$ cat src/rtl/vadd_seq_ctrl.sv
// vadd_seq_ctrl: operand capture, 4+4 add with chaining, and a 4-digit
// active-low seven-segment scan for the lab adder board.
// Ports: clk, rst_n (async active-low), sw[3:0], btn_enter, btn_clr (raw),
//        seg_L[6:0] {g..a}, an_L[3:0], oflow, state_led[1:0].
module vadd_seq_ctrl #(
  parameter int REFRESH_DIV = 16,
  parameter int DEBOUNCE    = 4
) (
  input  logic       clk,
  input  logic       rst_n,
  input  logic [3:0] sw,
  input  logic       btn_enter,
  input  logic       btn_clr,
  output logic [6:0] seg_L,
  output logic [3:0] an_L,
  output logic       oflow,
  output logic [1:0] state_led
);

  localparam int DW = $clog2(DEBOUNCE + 1);
  localparam int RW = (REFRESH_DIV > 1) ? $clog2(REFRESH_DIV) : 1;

  typedef enum logic [1:0] {
    GET_A = 2'b00,
    GET_B = 2'b01,
    SHOW  = 2'b10,
    ILL   = 2'b11
  } state_t;

  state_t          r_state;
  state_t          w_state_nxt;
  logic [3:0]      r_a;
  logic [3:0]      r_b;
  logic [4:0]      r_s;
  logic            r_of;
  logic [3:0]      w_a_nxt;
  logic [3:0]      w_b_nxt;
  logic [4:0]      w_s_nxt;
  logic            w_of_nxt;
  logic [4:0]      w_sum;

  logic            r_ent_s1;
  logic            r_ent_s2;
  logic            r_clr_s1;
  logic            r_clr_s2;
  logic [DW-1:0]   r_dbc;
  logic            r_press;

  logic [RW-1:0]   r_ref;
  logic [1:0]      r_dig;
  logic [3:0]      w_nib;
  logic            w_blank;
  logic [6:0]      w_hex;

  // two-flop synchronisers for both raw buttons
  always_ff @(posedge clk or negedge rst_n) begin
    if (!rst_n) begin
      r_ent_s1 <= 1'b0;
      r_ent_s2 <= 1'b0;
      r_clr_s1 <= 1'b0;
      r_clr_s2 <= 1'b0;
    end else begin
      r_ent_s1 <= btn_enter;
      r_ent_s2 <= r_ent_s1;
      r_clr_s1 <= btn_clr;
      r_clr_s2 <= r_clr_s1;
    end
  end

  // press is registered on the D-1 -> D step, so it is seen
  // one cycle after the counter saturates; saturation gives
  // one press per high period
  always_ff @(posedge clk or negedge rst_n) begin
    if (!rst_n) begin
      r_dbc   <= '0;
      r_press <= 1'b0;
    end else if (r_clr_s2 || !r_ent_s2) begin
      r_dbc   <= '0;
      r_press <= 1'b0;
    end else begin
      r_press <= (r_dbc == DW'(DEBOUNCE - 1));
      if (r_dbc != DW'(DEBOUNCE))
        r_dbc <= r_dbc + 1'b1;
    end
  end

  // sum uses live sw so S is valid the same edge B captures
  assign w_sum = {1'b0, r_a} + {1'b0, sw};

  always_ff @(posedge clk or negedge rst_n) begin
    if (!rst_n) begin
      r_state <= GET_A;
      r_a     <= '0;
      r_b     <= '0;
      r_s     <= '0;
      r_of    <= 1'b0;
    end else begin
      r_state <= w_state_nxt;
      r_a     <= w_a_nxt;
      r_b     <= w_b_nxt;
      r_s     <= w_s_nxt;
      r_of    <= w_of_nxt;
    end
  end

  always_comb begin
    w_state_nxt = r_state;
    w_a_nxt     = r_a;
    w_b_nxt     = r_b;
    w_s_nxt     = r_s;
    w_of_nxt    = r_of;
    if (r_clr_s2) begin
      w_state_nxt = GET_A;
      w_a_nxt     = '0;
      w_b_nxt     = '0;
      w_s_nxt     = '0;
      w_of_nxt    = 1'b0;
    end else begin
      unique case (r_state)
        GET_A: begin
          if (r_press) begin
            w_a_nxt     = sw;
            w_state_nxt = GET_B;
          end
        end
        GET_B: begin
          if (r_press) begin
            w_b_nxt     = sw;
            w_s_nxt     = w_sum;
            w_of_nxt    = w_sum[4];
            w_state_nxt = SHOW;
          end
        end
        SHOW: begin
          if (r_press) begin
            w_a_nxt     = r_s[3:0];
            w_b_nxt     = '0;
            w_state_nxt = GET_B;
          end
        end
        default: w_state_nxt = GET_A;
      endcase
    end
  end

  // scan runs independently of clear
  always_ff @(posedge clk or negedge rst_n) begin
    if (!rst_n) begin
      r_ref <= '0;
      r_dig <= 2'd3;
    end else if (r_ref == RW'(REFRESH_DIV - 1)) begin
      r_ref <= '0;
      r_dig <= r_dig - 2'd1;
    end else begin
      r_ref <= r_ref + 1'b1;
    end
  end

  always_comb begin
    an_L    = 4'b0111;
    w_nib   = r_a;
    w_blank = 1'b0;
    unique case (r_dig)
      2'd3: begin
        an_L  = 4'b0111;
        w_nib = r_a;
      end
      2'd2: begin
        an_L  = 4'b1011;
        w_nib = r_b;
      end
      2'd1: begin
        an_L    = 4'b1101;
        w_nib   = r_s[3:0];
        w_blank = (r_state != SHOW);
      end
      default: begin
        an_L  = 4'b1110;
        w_nib = sw;
      end
    endcase
  end

  always_comb begin
    w_hex = 7'b1111111;
    unique case (w_nib)
      4'h0: w_hex = 7'b1000000;
      4'h1: w_hex = 7'b1111001;
      4'h2: w_hex = 7'b0100100;
      4'h3: w_hex = 7'b0110000;
      4'h4: w_hex = 7'b0011001;
      4'h5: w_hex = 7'b0010010;
      4'h6: w_hex = 7'b0000010;
      4'h7: w_hex = 7'b1111000;
      4'h8: w_hex = 7'b0000000;
      4'h9: w_hex = 7'b0010000;
      4'hA: w_hex = 7'b0001000;
      4'hB: w_hex = 7'b0000011;
      4'hC: w_hex = 7'b1000110;
      4'hD: w_hex = 7'b0100001;
      4'hE: w_hex = 7'b0000110;
      default: w_hex = 7'b0001110;
    endcase
  end

  assign seg_L     = w_blank ? 7'b1111111 : w_hex;
  assign oflow     = r_of;
  assign state_led = r_state;

endmodule

$ cat config.mk
export PLATFORM = asap7
export DESIGN_NAME = vadd_seq_ctrl
export DESIGN_NICKNAME = d
export VERILOG_FILES = /design/src/rtl/vadd_seq_ctrl.sv
export SDC_FILE = /design/constraint.sdc
export NUM_CORES = 1
export LEC_CHECK = 0
export ABC_CLOCK_PERIOD_IN_PS = 199
export BUFFER_PORTS_ARGS = -buffer_cell BUFx2_ASAP7_75t_R
export CAP_MARGIN = 20
export CORE_MARGIN = 1
export CORE_UTILIZATION = 45
export CORNER = BC
export DETAILED_ROUTE_END_ITERATION = 12
export GPL_ROUTABILITY_DRIVEN = 0
export MAX_ROUTING_LAYER = M5
export PLACE_DENSITY = 0.78
export SLEW_MARGIN = 40
export SYNTH_ARGS = -nofsm -noshare
export SYNTH_HDL_FRONTEND = slang
export SYNTH_SLANG_ARGS = --single-unit
$ cat constraint.sdc
# times in ps, capacitances in fF
create_clock -name clk -period 199 [get_ports clk]
set_input_delay 0 -clock clk [delete_from_list [all_inputs] [get_ports clk]]
set_output_delay 0 -clock clk [all_outputs]
set_load 1 [all_outputs]
# After elaboration in Yosys (flattened, before gate mapping)
# Memory sizes are Yosys's and may differ from the RTL's.
# Cells that the tools add are included.
classes:
  eq_ne: 13
  addsub: 4
  reduce_logical: 13
  muxes: 25
op_table:
  columns: ["op", "n"]
  rows:
  - ["2-to-1 mux 4 bit", 9]
  - ["case mux 4 bit (3 select lines)", 2]
  - ["case mux 4 bit (2 select lines)", 2]
  - ["!= test 3 bit, second input constant", 4]
  - ["2-to-1 mux 7 bit", 1]
  - ["equality test 2 bit, second input constant", 3]
  - ["2-to-1 mux 2 bit", 3]
  - ["2-to-1 mux 3 bit", 2]
  - ["AND reduction 3 bit", 2]
  - ["nonzero test 2 bit", 3]
  - ["nonzero test 3 bit", 2]
  - ["adder 4 x 4 -> 5 bit", 1]
  - ["2-to-1 mux 1 bit", 5]
  - ["adder 4 x 1 -> 4 bit, second input constant", 1]
  - ["equality test 2 x 1 -> 1 bit, second input constant", 2]
  - ["equality test 4 bit, second input constant", 1]
  - ["case mux 2 bit (2 select lines)", 1]
  - ["AND reduction 2 bit", 2]
  - ["adder 3 x 1 -> 3 bit, second input constant", 1]
  - ["equality test 3 x 2 -> 1 bit, second input constant", 1]
  - ["!= test 3 x 1 -> 1 bit, second input constant", 1]
  - ["logical NOT 2 bit", 1]
  - ["!= test 2 bit, second input constant", 1]
  - ["OR reduction 2 bit", 1]
  - ["3 further kinds", 3]
word_totals:
  ff_bits: 29
  mem_count: 1
  input_bits: 8
  romBits: 112
mem_list:
  columns: ["name", "depth", "width", "read_ports", "rd_ports_with_merged_regs", "wr", "line_no", "source"]
  rows:
  - ["(no name shown)", 16, 7, 1, 0, 0, "186", "unique case (w_nib)"]

# Longest topological paths before layout
# Gate-level depths: netlist of the first run.
logic_depth:
  depth_word: 4
  depth_mapped: 8
  ltp_nobuf: 8

# Least setup slack after synthesis of the first run
# Ideal clock, no wire load.
synth_timing:
  kind: "reg2reg"
  from: "register r_a[0]"
  to: "register r_s[3]"
  stages_incl_launch_ff: 9
  arrival_time_ps: 179.1
  setup_time_ps: 15.6
  period_less_slack_ps: 194.8
  path_buffers: 0
  path_slack_ps: 4.2
  required_time_ps: 183.4
  path_cell_list: "DFFASRHQNx1 INVx1 AND2x2 FAx1 INVx1 FAx1 INVx1 FAx1 OAI22x1"
synth_between:
  elab_chain_len: 4
synth_rtl:
  columns: ["element", "line_no", "source"]
  rows:
  - ["start, declared", "32", "logic [3:0] r_a;"]
  - ["start signal, assigned", "99", "r_a <= w_a_nxt;"]
  - ["adder 4 x 4 -> 5 bit", "88", "assign w_sum = {1'b0, r_a} + {1'b0, sw};"]
  - ["2-to-1 mux 4 bit", "127", "if (r_press) begin"]
  - ["2-to-1 mux 4 bit", "119", "unique case (r_state)"]
  - ["2-to-1 mux 4 bit", "112", "if (r_clr_s2) begin"]
  - ["end signal, assigned", "101", "r_s <= w_s_nxt;"]
  - ["end, declared", "34", "logic [4:0] r_s;"]
# No other way between the ends. The select of a mux whose other input is x is not followed.
# A chain may end at the register's enable or synchronous reset.

# Worst setup path in the final report of the first run
layout_timing:
  from: "register r_dig[1]"
  to: "output seg_L[6]"
layout_between:
  elab_chain_len: 4
  word_cells_on_any_way: 7
  cone_classes: "eq/ne: 3; mux: 3; memory: 1"
layout_rtl:
  columns: ["element", "line_no", "source"]
  rows:
  - ["start, declared", "50", "logic [1:0] r_dig;"]
  - ["start signal, assigned", "153", "r_dig <= r_dig - 2'd1;"]
  - ["equality test 2 x 1 -> 1 bit / equality test 2 bit (equally long branches)", "163", "unique case (r_dig)"]
  - ["case mux 4 bit (3 select lines)", "163", null]
  - ["memory (16 x 7 bit)", null, null]
  - ["2-to-1 mux 7 bit (*)", "206", "assign seg_L = w_blank ? 7'b1111111 : w_hex;"]
  - ["end, declared", "14", "output logic [6:0] seg_L,"]
# Every way passes the cells marked *; elsewhere a longest branch is shown, timed or not.

==> metrics.md, run 1 <==
| Metric | Value |
|---|---|
| Leakage power | `19.92 nW` |
| Hold wc startpoint | `sw[0]` |
| Setup violators final | `7` |
| Seq/Total Area, Yosys | `0.3903` |
| IO Port Bufs | `21` |
| RSZ-0062 raised after global routing | `true` |
| Avg Cell Area, Syn | `0.1498 µm²` |
| Layout Utilization | `0.5680` |
| Iter 0 DRT Violations | `56` |
| Final Worst Setup Slack | `-30.24 ps` |
| Slew @ Worst Pin | `90.48 ps` |
| Worst-case clock skew | `2.958 ps` |
| Largest family of logic cells by synthesized area | `compound AO/OA/AOI/OAI gates` |
| Post-route ant nets | `0` |
| Flops & latches, synth | `29` |
| Drc violations | `0` |
| Post-synthesis xor/xnor area fraction | `0.03986` |
| DP HPWL | `366.3 µm` |
| Clk pwr share | `0.439` |
| Arr. time, crit path | `229 ps` |
| Final Hold Fails | `0` |
| Psw | `94.22 µW` |
| Vias | `1978` |
| Crit path kind | `flip-flop to output port` |
| Total grt overflow | `0` |
| Ant. Diodes | `0` |
| Adder-cell area share of the yosys netlist | `0.02640` |
| Layout area overhead | `24.48%` |
| Layout Cells excl Fill | `325` |
| Hold Path Sink | `r_s[0]` |
| Area of placed instances | `32.78 µm²` |
| CTS tree | `built` |
| IO Pins | `22` |
| Crit share post-route | `1.152` |
| FF/Latch Area | `10.99 µm²` |
| Critical Path RT | `199 ps` |
| Final Cell Area | `35.06 µm²` |
| Cells along the critical path | `BUFx6f > AND2x2 > OA21x2 > OA211x2 > AO33x2 > AO21x2 > BUFx2` |
| Routed wire per std cell | `1.508 µm` |
| Mapped Area | `28.17 µm²` |
| Bufs on Longest Clock Path | `2` |
| Max Fclk | `4362 MHz` |
| Die ar. | `98.23 µm²` |
| Commonest non-fill, non-tap cell in the layout | `BUFx2` |
| FILL cells | `329` |
| Global-route wire length before repair | `809 µm` |
| Sw frac | `0.3009` |
| Crit. End Element | `output port` |
| Clk pin slew, worst setup/hold paths | `20 ps` |
| Vias/cell | `6.086` |
| P_int | `218.9 µW` |
| Die Y | `9.911 µm` |
| Async set or reset register ratio after synthesis | `1.000` |
| Cell count after synthesis | `188` |
| Nets | `279` |
| Max FO, Critical Path | `8` |
| Failing checks | `setup timing` |
| H-Tree Depth | `2` |
| Minimum clock period | `229.2 ps` |
| Distinct cell type count after synthesis | `39` |
| Simple-gate area share of the yosys netlist | `0.1925` |
| FF-to-FF path depth | `8` |
| Largest stage delay on the critical path | `47 ps` |
| Total placed cells including tap cells | `298` |
| Final slew viol count | `0` |
| Area contributors post-synth | `DFFASRHQNx1 (39%), AND2x2 (5.9%), OAI22x1 (4.7%)` |
| FF-to-FF Start | `r_a[0]` |
| Post-synthesis compound-gate area fraction | `0.2821` |
| Worst rel slew slack | `0.7173` |
| Clock Latency Late Sink | `36 ps` |
| Die X | `9.911 µm` |
| Yosys top cell by area | `DFFASRHQNx1` |
| Worst reg2reg endpoint | `r_s[3]` |
| Drt pass-1 iters | `4` |
| Share of layout cells above drive strength 1 | `0.4232` |
| Largest net degree at the start of global routing | `28` |
| Vias in the first global route | `1821` |
| Pwr dens | `8930 nW/µm²` |
| GRT Total Usage | `0.08264` |
| Hold Path Stages | `4` |
| Root Buffer | `BUFx2` |
| Reg-to-reg slack, setup | `11 ps` |
| Sequential Power Share | `0.436` |
| Hold WS | `2.152 ps` |
| # clock sinks | `29` |
| Power Total | `313.1 µW` |
| Crit start category | `flip-flop` |
| Most used DFF post-synth | `DFFASRHQNx1` |
| Worst path slowest cell | `DFFASRHQNx1` |
| Top cell type's share of synthesized area | `0.3903` |
| Initial Utilization | `0.4563` |
| Multi-input gate area | `15.35 µm²` |
| CTS Buf Count | `5` |
| Combinational power share | `0.125` |
| Yosys warns | `1` |
| Total routed wirelength | `490 µm` |
| Max Cap Viol | `0` |
| Row cnt | `29` |
| Worst hold path class | `input pin to flip-flop` |
| Status | `finished with violations` |
| Most frequent cells in the layout | `BUFx2 (44), DFFASRHQNx1 (29), TIEHIx1 (29), INVx1 (18), AND2x2 (17)` |
| Worst VDD drop | `2457 µV` |
| Core ar. | `61.73 µm²` |
| Dpl ws | `6.530 ps` |
| Setup TNS | `-178.2 ps` |
## final cells by class
cell class / instances / area share
inverter: 21 / 0.02786
clock buffer: 6 / 0.01705
tap: 58 / 0.04823
tie: 29 / 0.03617
sequential: 29 / 0.3135
multi-input combinational: 129 / 0.4378
timing repair buffer: 53 / 0.1193
## Yosys cell counts, types with 3 or more instances
master        n
AND4x1        4
AO22x1        8
OR3x1         5
OA21x2        8
OA211x2       3
AO21x1       10
NAND2x1      11
DFFASRHQNx1  29
AND3x1        6
XOR2x2        4
OAI22x1       9
OAI21x1       4
AOI211x1      4
AO211x2       5
AND2x2       19
XNOR2x2       3
NOR2x1        8
BUFx2         3
FAx1          3
INVx1        18
## critical path: cells and delay by family (launching register included)
family          cells  cell delay (ps)
compound gates      4               96
buf+inv             2               33
flops               1               47
simple gates        1               16
## layer usage
layer	track usage	up-vias	wire length, µm
M3	0.1356	73	261
M1	-	780	-
M4	0.02109	14	35
M5	0.01769	0	14
M6	-	0	0
M7	-	-	0
M2	0.1333	1111	179
## worst max path at each step
stage	cells past startpoint	endpoint	from
after floorplan	8	r_s[3]	r_a[0]
after global placement	7	seg_L[6]	r_dig[1]
after detailed placement	7	seg_L[6]	r_dig[1]
after CTS	7	seg_L[6]	r_dig[1]
after global routing	7	seg_L[6]	r_dig[1]
final	7	seg_L[6]	r_dig[1]
## power groups by stage
stage	Combinational (mW)	Clock (mW)	Sequential, mW
global placement	0.0314	0	0.140
detailed placement	0.0316	0	0.140
CTS	0.0390	0.138	0.136
finish	0.0392	0.137	0.136
global route	0.0414	0.146	0.136
floorplan	0.0211	0	0.140
## registers in the layout (all words and copies together), names as in the netlist
| register | flops |
|---|---|
| r_dbc | 3 |
| r_press | 1 |
| state_led | 2 |
| r_clr_s2 | 1 |
| r_ent_s1 | 1 |
| r_clr_s1 | 1 |
| r_b | 4 |
| r_dig | 2 |
| r_a | 4 |
| r_s | 4 |
| r_ref | 4 |
| oflow | 1 |
| r_ent_s2 | 1 |
## cells by family after synthesis
kind of cell / count (synthesis)
AOI/OAI and AO/OA: 59
xor gates and xnor gates: 7
adders and majority gates: 4
buffers and inverters: 29
DFF: 29
other: 1
and+or+nand+nor: 59
## repair_timing
item,4_1_cts,5_1_grt
gates resized for setup,2,0
setup buffers,2,1
cloned,0,1
pin swaps,0,2
endpoints found under the setup margin,7,7
hold buffers,17,0
endpoints found under the hold margin,40,0
(Power assumes the default switching activity.)
==> inputs of run 2 (changes only) <==
ABC_AREA = 1   (was default)
==> run 2 against run 1 <==
Compared with the run above: the flow still finishes with violations (setup timing); non-clock buffer count rose by 24; critical endpoint is now seg_L[1]; highest routed layer unchanged; largest power group unchanged; utilization rose by 8.4 points; clock power rose by 36%.
==> metrics.md, run 2 <==
| Metric | Value |
|---|---|
| Status | `finished with violations` |
| Failing checks | `setup timing` |
| Final Cell Area | `38.62 µm²` |
| CTS tree | `built` |
| Cell count after synthesis | `208` |
| CP dominant cell by count | `NAND2x1` |
| Minimum clock period | `234.3 ps` |
| Clk pwr share | `0.478` |
| Nets | `330` |
| Commonest non-fill, non-tap cell in the layout | `BUFx2` |
| Yosys top cell by area | `DFFASRHQNx1` |
| Dpl ws | `-0.6380 ps` |
| Crit share post-route | `1.177` |
| Multi-input gate area | `15.10 µm²` |
| Layout area overhead | `37.32%` |
| Combinational power share | `0.139` |
| Vias in the first global route | `2060` |
| Distinct cell type count after synthesis | `29` |
| Setup violators final | `7` |
| Leakage power | `24.60 nW` |
| IO Port Bufs | `21` |
| Area of placed instances | `34.32 µm²` |
| Leading cell types by count after synthesis | `INVx1 (35), DFFASRHQNx1 (29), NOR2x1 (23)` |
| CTS Buf Count | `5` |
| Critical Path RT | `199 ps` |
| Crit path max-delay family | `simple AND/OR/NAND/NOR gates` |
| Sequential Power Share | `0.384` |
| Layout Cells excl Fill | `376` |
| Routed wire per std cell | `1.391 µm` |
| Drt pass-1 iters | `3` |
| Hold WS | `3.920 ps` |
| Avg Cell Area, Syn | `0.1352 µm²` |
| Cells along the critical path | `BUFx6f > BUFx6f > NOR2x2 > NAND2x1 > NAND2x1 > NOR2x2 > NAND2x2 > BUFx3 > NAND3x1 > NAND2x1 > BUFx3` |
| Area contributors post-synth | `DFFASRHQNx1 (39%), OAI21x1 (7.9%), NOR2x1 (7.2%)` |
| Root Buffer | `BUFx2` |
| Total grt overflow | `0` |
| H-Tree Depth | `2` |
| Arr. time, crit path | `234 ps` |
| Ant. Diodes | `0` |
| Drc violations | `0` |
| Most used DFF post-synth | `DFFASRHQNx1` |
| Final Hold Fails | `0` |
| Vias/cell | `5.559` |
| FILL cells | `318` |
| Setup TNS | `-232.7 ps` |
| Largest stage delay on the critical path | `45 ps` |
| Iter 0 DRT Violations | `16` |
| Die Y | `9.905 µm` |
| Clk pin slew, worst setup/hold paths | `20 ps` |
| P_int | `280.3 µW` |
| Most frequent cells in the layout | `BUFx2 (41), INVx1 (34), BUFx3 (34), DFFASRHQNx1 (29), TIEHIx1 (29)` |
| Max FO, Critical Path | `6` |
| FF/Latch Area | `10.99 µm²` |
| Max Fclk | `4268 MHz` |
| Vias | `2090` |
| Initial Utilization | `0.4751` |
| Flops & latches, synth | `29` |
| Mapped Area | `28.13 µm²` |
| Sw frac | `0.2784` |
| Total placed cells including tap cells | `335` |
| IO Pins | `22` |
| Top cell type's share of synthesized area | `0.3909` |
| Seq/Total Area, Yosys | `0.3909` |
| Row cnt | `28` |
| Bufs on Longest Clock Path | `2` |
| Worst rel slew slack | `0.7360` |
| Worst VDD drop | `2772 µV` |
| Bufs and invs on worst path | `4` |
| Total routed wirelength | `523 µm` |
| Yosys warns | `1` |
| Final slew viol count | `0` |
| # clock sinks | `29` |
| Global-route wire length before repair | `899 µm` |
| Crit start category | `flip-flop` |
| Post-route ant nets | `0` |
| Die ar. | `98.11 µm²` |
| Slew @ Worst Pin | `84.47 ps` |
| Clock Latency Late Sink | `36 ps` |
| Crit path kind | `flip-flop to output port` |
| Worst-case clock skew | `2.831 ps` |
| Core ar. | `59.19 µm²` |
| RSZ-0062 raised after global routing | `true` |
| Die X | `9.905 µm` |
| DP HPWL | `399.1 µm` |
| Worst hold path class | `input pin to flip-flop` |
| Final Worst Setup Slack | `-35.28 ps` |
| Pwr dens | `10060 nW/µm²` |
| Top-count cell post-synth | `INVx1` |
| Crit. End Element | `output port` |
| Largest net degree at the start of global routing | `28` |
| Psw | `108.2 µW` |
| Worst path slowest cell | `DFFASRHQNx1` |
| Share of layout cells above drive strength 1 | `0.3688` |
| GRT Total Usage | `0.09230` |
| Max Cap Viol | `0` |
| Async set or reset register ratio after synthesis | `1.000` |
[run 2: cell count changes after synthesis, moves of 5 or more]
cell,previous run,this run
AND2x2,19,4
AO211x2,5,0
AO21x1,10,17
AOI21x1,1,6
INVx1,18,35
NAND2x1,11,22
NOR2x1,8,23
OAI21x1,4,19
OAI22x1,9,0
OR3x1,5,0
[run 2: repair_timing]
item	4_1_cts	5_1_grt
setup endpoints to repair	7	8
resized for setup	13	2
cloned	1	0
hold endpoints to repair	38	1
hold buffers	18	1
pin swaps	15	11
setup buffers	10	3
[run 2: path summary, 6_finish.rpt]
check                          from  cells past startpoint  slack [ps]  endpoint
max in group asynchronous     rst_n                      6         146    r_s[0]
max                        r_dig[0]                     11         -35  seg_L[1]
min                           sw[2]                      4           4    r_b[2]
min in group asynchronous     rst_n                      6          11  r_dig[1]
min reg2reg                r_clr_s1                      1          30  r_clr_s2
max reg2reg                  r_a[0]                      8           9    r_s[3]
[run 2: worst min-delay path: stages]
cell	delay [ps]
BUFx2	10
BUFx2	16
AND3x1	14
AO21x1	14
[run 2: layout make-up]
class / instances / area share
clock buffer: 8 / 0.02454
multi-input combinational: 137 / 0.3911
timing repair buffer: 77 / 0.1737
sequential: 29 / 0.2846
inverter: 40 / 0.05096
tap: 56 / 0.04228
tie: 29 / 0.03284
[run 2: power by group through the flow]
| stage | sequential [mW] | combinational, mW | clock [mW] |
|---|---|---|---|
| after floorplan | 0.153 | 0.0303 | 0 |
| after global placement | 0.153 | 0.0437 | 0 |
| after detailed placement | 0.153 | 0.0441 | 0 |
| after CTS | 0.149 | 0.0520 | 0.188 |
| after global routing | 0.149 | 0.0567 | 0.193 |
| final | 0.149 | 0.0539 | 0.186 |
[run 2: kinds of logic after synthesis]
family,share of synthesized area
compound gates,0.2136
xor+xnor,0.02851
fa+ha+maj,0.02177
buf+inv,0.08657
flops,0.3909
other cells,0.001555
simple gates,0.2571
[run 2: per-stage QoR]
stage | power, mW | utilization
2_1_floorplan | 0.1836 | -
3_3_place_gp | 0.1969 | 0.5798
3_5_place_dp | 0.1974 | 0.5798
4_1_cts | 0.3886 | 0.6463
5_1_grt | 0.3988 | 0.6525
6_report | 0.3885 | 0.6525
[run 2: metal layers]
| layer | global-route usage | wire length, µm | vias up |
|---|---|---|---|
| M7 | - | 0 | - |
| M6 | - | 0 | 0 |
| M5 | 0.02326 | 14 | 0 |
| M4 | 0.01654 | 33 | 16 |
| M3 | 0.1562 | 285 | 85 |
| M2 | 0.1468 | 190 | 1136 |
| M1 | - | - | 853 |
